File: src/rtl/anita3_evt_pkg.sv
// Shared constants for the ANITA-3 event builder: record word layout,
// buffer count and FSM state encoding.
package anita3_evt_pkg;

  localparam logic [7:0] MAGIC = 8'hA3;

  localparam int REC_LEN     = 9;
  localparam int NUM_BUFFERS = 2;

  localparam logic [5:0] W_TYPE   = 6'd0;
  localparam logic [5:0] W_NUM_LO = 6'd1;
  localparam logic [5:0] W_NUM_HI = 6'd2;
  localparam logic [5:0] W_PPS    = 6'd3;
  localparam logic [5:0] W_CLK_LO = 6'd4;
  localparam logic [5:0] W_CLK_HI = 6'd5;
  localparam logic [5:0] W_L3_LO  = 6'd6;
  localparam logic [5:0] W_L3_HI  = 6'd7;
  localparam logic [5:0] W_CKSUM  = 6'd8;

  typedef enum logic [1:0] {
    ST_IDLE  = 2'd0,
    ST_WRITE = 2'd1,
    ST_DONE  = 2'd2
  } state_e;

endpackage

File: src/rtl/anita3_event_builder.sv
// Packs an accepted trigger header into a 9-word record with checksum and
// writes it into one half of the double-buffered event RAM.
module anita3_event_builder
  import anita3_evt_pkg::*;
(
  input  logic        clk33_i,
  input  logic        rst_i,
  input  logic        evt_valid_i,
  output logic        evt_ready_o,
  input  logic [7:0]  evt_type_i,
  input  logic [31:0] evt_number_i,
  input  logic [15:0] evt_pps_i,
  input  logic [31:0] evt_clock_i,
  input  logic [31:0] evt_l3_i,
  input  logic        clear_evt_i,
  output logic [7:0]  event_wr_addr_o,
  output logic [15:0] event_wr_dat_o,
  output logic        event_wr_o,
  output logic        event_done_o,
  output logic        busy_o,
  output logic [1:0]  occupancy_o,
  output logic        err_underflow_o
);

  state_e      state_q, state_d;
  logic [5:0]  idx_q, idx_d;
  logic        wbuf_q, wbuf_d;
  logic [1:0]  occ_q, occ_d;
  logic        err_q, err_d;
  logic [7:0]  type_q, type_d;
  logic [31:0] number_q, number_d;
  logic [15:0] pps_q, pps_d;
  logic [31:0] clock_q, clock_d;
  logic [31:0] l3_q, l3_d;
  logic [15:0] cksum_q, cksum_d;

  logic [15:0] word;
  logic        accept;
  logic        occ_inc;
  logic        occ_dec;

  always_comb begin
    word = cksum_q;
    case (idx_q)
      W_TYPE:   word = {MAGIC, type_q};
      W_NUM_LO: word = number_q[15:0];
      W_NUM_HI: word = number_q[31:16];
      W_PPS:    word = pps_q;
      W_CLK_LO: word = clock_q[15:0];
      W_CLK_HI: word = clock_q[31:16];
      W_L3_LO:  word = l3_q[15:0];
      W_L3_HI:  word = l3_q[31:16];
      default:  word = cksum_q;
    endcase
  end

  assign evt_ready_o = (state_q == ST_IDLE) && (occ_q < 2'(NUM_BUFFERS));
  assign accept      = evt_valid_i & evt_ready_o;

  always_comb begin
    state_d  = state_q;
    idx_d    = idx_q;
    wbuf_d   = wbuf_q;
    cksum_d  = cksum_q;
    type_d   = type_q;
    number_d = number_q;
    pps_d    = pps_q;
    clock_d  = clock_q;
    l3_d     = l3_q;
    case (state_q)
      ST_IDLE: begin
        if (accept) begin
          type_d   = evt_type_i;
          number_d = evt_number_i;
          pps_d    = evt_pps_i;
          clock_d  = evt_clock_i;
          l3_d     = evt_l3_i;
          idx_d    = W_TYPE;
          cksum_d  = 16'h0000;
          state_d  = ST_WRITE;
        end
      end
      ST_WRITE: begin
        // The checksum word itself is never folded back into the sum.
        if (idx_q == 6'(REC_LEN - 1)) begin
          state_d = ST_DONE;
        end else begin
          cksum_d = cksum_q + word;
          idx_d   = idx_q + 6'd1;
        end
      end
      ST_DONE: begin
        wbuf_d  = ~wbuf_q;
        state_d = ST_IDLE;
      end
      default: state_d = ST_IDLE;
    endcase
  end

  // A fill and a release in the same cycle cancel; a release with nothing
  // held is dropped and flagged.
  always_comb begin
    occ_inc = (state_q == ST_DONE);
    occ_dec = clear_evt_i && (occ_q != 2'd0);
    occ_d   = occ_q + {1'b0, occ_inc} - {1'b0, occ_dec};
    err_d   = err_q | (clear_evt_i && (occ_q == 2'd0));
  end

  always_ff @(posedge clk33_i) begin
    if (rst_i) begin
      state_q  <= ST_IDLE;
      idx_q    <= 6'd0;
      wbuf_q   <= 1'b0;
      occ_q    <= 2'd0;
      err_q    <= 1'b0;
      cksum_q  <= 16'h0000;
      type_q   <= 8'h00;
      number_q <= 32'h0;
      pps_q    <= 16'h0;
      clock_q  <= 32'h0;
      l3_q     <= 32'h0;
    end else begin
      state_q  <= state_d;
      idx_q    <= idx_d;
      wbuf_q   <= wbuf_d;
      occ_q    <= occ_d;
      err_q    <= err_d;
      cksum_q  <= cksum_d;
      type_q   <= type_d;
      number_q <= number_d;
      pps_q    <= pps_d;
      clock_q  <= clock_d;
      l3_q     <= l3_d;
    end
  end

  assign event_wr_o      = (state_q == ST_WRITE);
  assign event_done_o    = (state_q == ST_DONE);
  assign event_wr_addr_o = (state_q == ST_IDLE) ? {1'b0, wbuf_q, 6'd0} : {1'b0, wbuf_q, idx_q};
  assign event_wr_dat_o  = (state_q == ST_WRITE) ? word : 16'h0000;
  assign busy_o          = ~evt_ready_o;
  assign occupancy_o     = occ_q;
  assign err_underflow_o = err_q;

endmodule

File: config.mk
export PLATFORM = asap7
export DESIGN_NAME = anita3_event_builder
export DESIGN_NICKNAME = d
export VERILOG_FILES = /design/src/rtl/anita3_evt_pkg.sv /design/src/rtl/anita3_event_builder.sv
export SDC_FILE = /design/constraint.sdc
export NUM_CORES = 1
export LEC_CHECK = 0
export ABC_AREA = 1
export BUFFER_PORTS_ARGS = -buffer_cell BUFx2_ASAP7_75t_R
export CORE_MARGIN = 2
export CORE_UTILIZATION = 25
export CORNER = TC
export DETAILED_ROUTE_END_ITERATION = 7
export SYNTH_ARGS = -nofsm -noshare
export SYNTH_HDL_FRONTEND = slang
export SYNTH_SLANG_ARGS = --single-unit
File: constraint.sdc
# times in ps, capacitances in fF
create_clock -name clk33_i -period 520 [get_ports clk33_i]
set_clock_uncertainty 15 [all_clocks]
set_input_delay 104 -clock clk33_i [delete_from_list [all_inputs] [get_ports clk33_i]]
set_output_delay 104 -clock clk33_i [all_outputs]
set_load 0.5 [all_outputs]
==> flow_metrics.tcl <==
set metrics [dict create \
    path_max_fanout 7 \
    clk_path_buf_depth 2 \
    start_util_pct 25.4 \
    async_flop_share_pct 0 \
    num_rows 88 \
    relSlewSlack_pct 45.6 \
    drc 0 \
    final_common_cell "NAND2x1" \
    start_kind "flip-flop" \
    syn2layout_area_growth_pct 22.9 \
    viasPerCell 7.10 \
    syn_inst 1182 \
    hold_path.class "in -> reg" \
    grt_pass1_wl_um 6440 \
    drive_gt1_share_pct 41.1 \
    rsz0062_at_grt "true" \
    yosysWarnings 1 \
    die_x_um 28.0 \
    synth_cell_types 32 \
    netlist_area_um2 144 \
    total_power_mw 1.30 \
    final_nets 1509 \
    leakage_nw 170 \
    critPathKind "reg -> out" \
    run_status "completed" \
    yosysSeqAreaShare_pct 29.9 \
    ant_nets 0 \
    grt_pass1_vias 10074 \
    synth_nets 1306 \
    ff2ff_setup_slack_ps 21 \
    overflow 0 \
    avgSynthCellArea_um2 0.122 \
    fmax_mhz 1930 \
    hold_viol_final 0 \
    path_clk_slew_ps 15 \
    diodes 0 \
    finalCritPeriodShare_pct 99.7 \
    grt_max_degree 78 \
    wl_per_cell_um 2.87 \
    vdd_drop_max_uv 3480 \
    utilization_pct 31.2 \
    numCtsBuffers 17 \
    critPathArrivalTime_ps 399 \
    clk-insertion-delay-late_ps 90 \
    cts_sinks 148 \
    globalplace.congestion 0.582 \
    required_ps 401 \
    initialDrtViolationCount 172 \
    grt_usage_pct 6.80 \
    io_buffers 153 \
    p_per_area_nw_per_um2 7330 \
    root_buffer "BUFx8" \
    holdBufCountCts 0 \
    max_cap_violations 0 \
    ys_ff_latch 148 \
    final.min_clock_period_ps 518 \
    cts_max_level 4 \
    chipHeight_um 28.0 \
    stdcell_area_um2 177 \
    dieArea_um2 785 \
    mostFrequentLayoutCells "NAND2x1 (164), BUFx2 (150), DFFHQNx1 (144), OA21x2 (131), INVx1 (127)" \
    dr_total_vias 11178 \
    totalWireLength_um 4520 \
    setup_viol 0 \
    drv_slew 0 \
    hpwl_um 3600 \
    coreArea_um2 568 \
    firstDrtPassIters 3 \
    pin_count 155 \
    worstMarginPinSlew_ps 174 \
    worst_setup_path_end_kind "primary output" \
    tritoncts "done" \
    place_area_um2 159 \
    synthFlopType "DFFHQNx1" \
]
## logic make-up (layout without fill, tap and decap cells)
logic type	after synthesis	after routing	synth area share, %
buf+inv	207	423	8.18
simple gates	450	450	32.5
compound gates	368	368	28.5
other cells	1	1	0.0303
xor+xnor	8	8	0.890
flops	148	148	29.9
## repair_timing
action,in CTS,in global routing
gates resized for setup,30,26
pin swaps,20,21
endpoints found under the setup margin,15,13
setup buffers,39,24
## path summary, 6_finish.rpt
check                                              from  depth (start not counted)                         to
worst min register to register  clock_q[9]$_SDFFE_PP0P_                          1    clock_q[9]$_SDFFE_PP0P_
worst min-delay path                   evt_number_i[10]                          2  number_q[10]$_SDFFE_PP0P_
worst max-delay path              idx_q[0]$_SDFFE_PP0P_                         10          event_wr_dat_o[8]
worst max register to register    idx_q[0]$_SDFFE_PP0P_                         19    cksum_q[8]$_SDFFE_PP0P_
## sequential cells by signal, summed over array words and instances (netlist names)
| register | cells |
|---|---|
| cksum_q | 16 |
| number_q | 32 |
| wbuf_q | 1 |
| type_q | 8 |
| state_q | 2 |
| idx_q | 6 |
| pps_q | 16 |
| l3_q | 32 |
| occupancy_o | 2 |
| err_underflow_o | 1 |
| clock_q | 32 |
## where the power goes
| group | total, mW | switching, mW | internal, mW | leakage (nW) |
|---|---|---|---|---|
| Clock | 0.492 | 0.182 | 0.310 | 13.0 |
| Combinational | 0.358 | 0.203 | 0.154 | 123 |
| Sequential | 0.449 | 0.0398 | 0.410 | 33.6 |
| Total | 1.30 | 0.425 | 0.874 | 170 |
## cells in the mapped netlist (all sizes together), types with 4 or more instances
| library cell | instances | share of area [%] |
|---|---|---|
| AOI21 | 64 | 5.2 |
| NAND3 | 58 | 6.4 |
| OAI22 | 13 | 1.3 |
| OR3 | 13 | 0.79 |
| OAI21 | 74 | 6.0 |
| DFFHQN | 148 | 30 |
| NOR3 | 25 | 2.8 |
| XOR2 | 8 | 0.89 |
| AND2 | 22 | 1.3 |
| BUF | 67 | 3.8 |
| NOR2 | 132 | 8.4 |
| AOI22 | 4 | 0.40 |
| INV | 140 | 4.4 |
| OA21 | 131 | 9.3 |
| AND3 | 10 | 0.61 |
| OA211 | 62 | 5.0 |
| AO21 | 17 | 1.0 |
| NAND2 | 187 | 12 |
## through the flow
| stage | cells | hold slack, ps | TNS [ps] | setup WS, ps |
|---|---|---|---|---|
| detailed placement | 1481 | 39.7 | 0 | 12.3 |
| global route | 1574 | 19.3 | -63.1 | -9.03 |
| finish | 1574 | 22.4 | 0 | 1.72 |
| floorplan | 1182 | 36.0 | 0 | 45.5 |
| global placement | 1481 | 38.1 | 0 | 21.2 |
| CTS | 1551 | 23.2 | -0.750 | -0.750 |
## per-layer routing
metal  GRT usage, %  wire [um]  up-vias
M5             1.79        158        0
M3             13.4       2130      597
M6                0          0        0
M4             3.06        482      119
M1                -          -     4310
M2             14.9       1740     6152
M7                0          0        -
## cell type report
class / instances / area (um^2)
fillers: 2621 / 391
clock inverters: 11 / 2.36
tie cells: 1 / 0.0437
multi-input cells: 826 / 91.3
flip-flops and latches: 148 / 43.2
inverters: 140 / 6.43
well taps: 176 / 5.13
clock buffers: 21 / 7.06
repair buffers: 251 / 21.8
## worst max-delay path, cell delays in order (launching register included)
cell and delay, ps:
DFFHQNx2 78, INVx2 21, NAND2x1 17, NOR2x2 22, NAND2x2 25, BUFx3 31, OAI22x1 16, NOR2x1 24
NAND3x1 24, AND3x2 36, BUFx2 21
No activity file was read; power rests on OpenSTA's default activity.
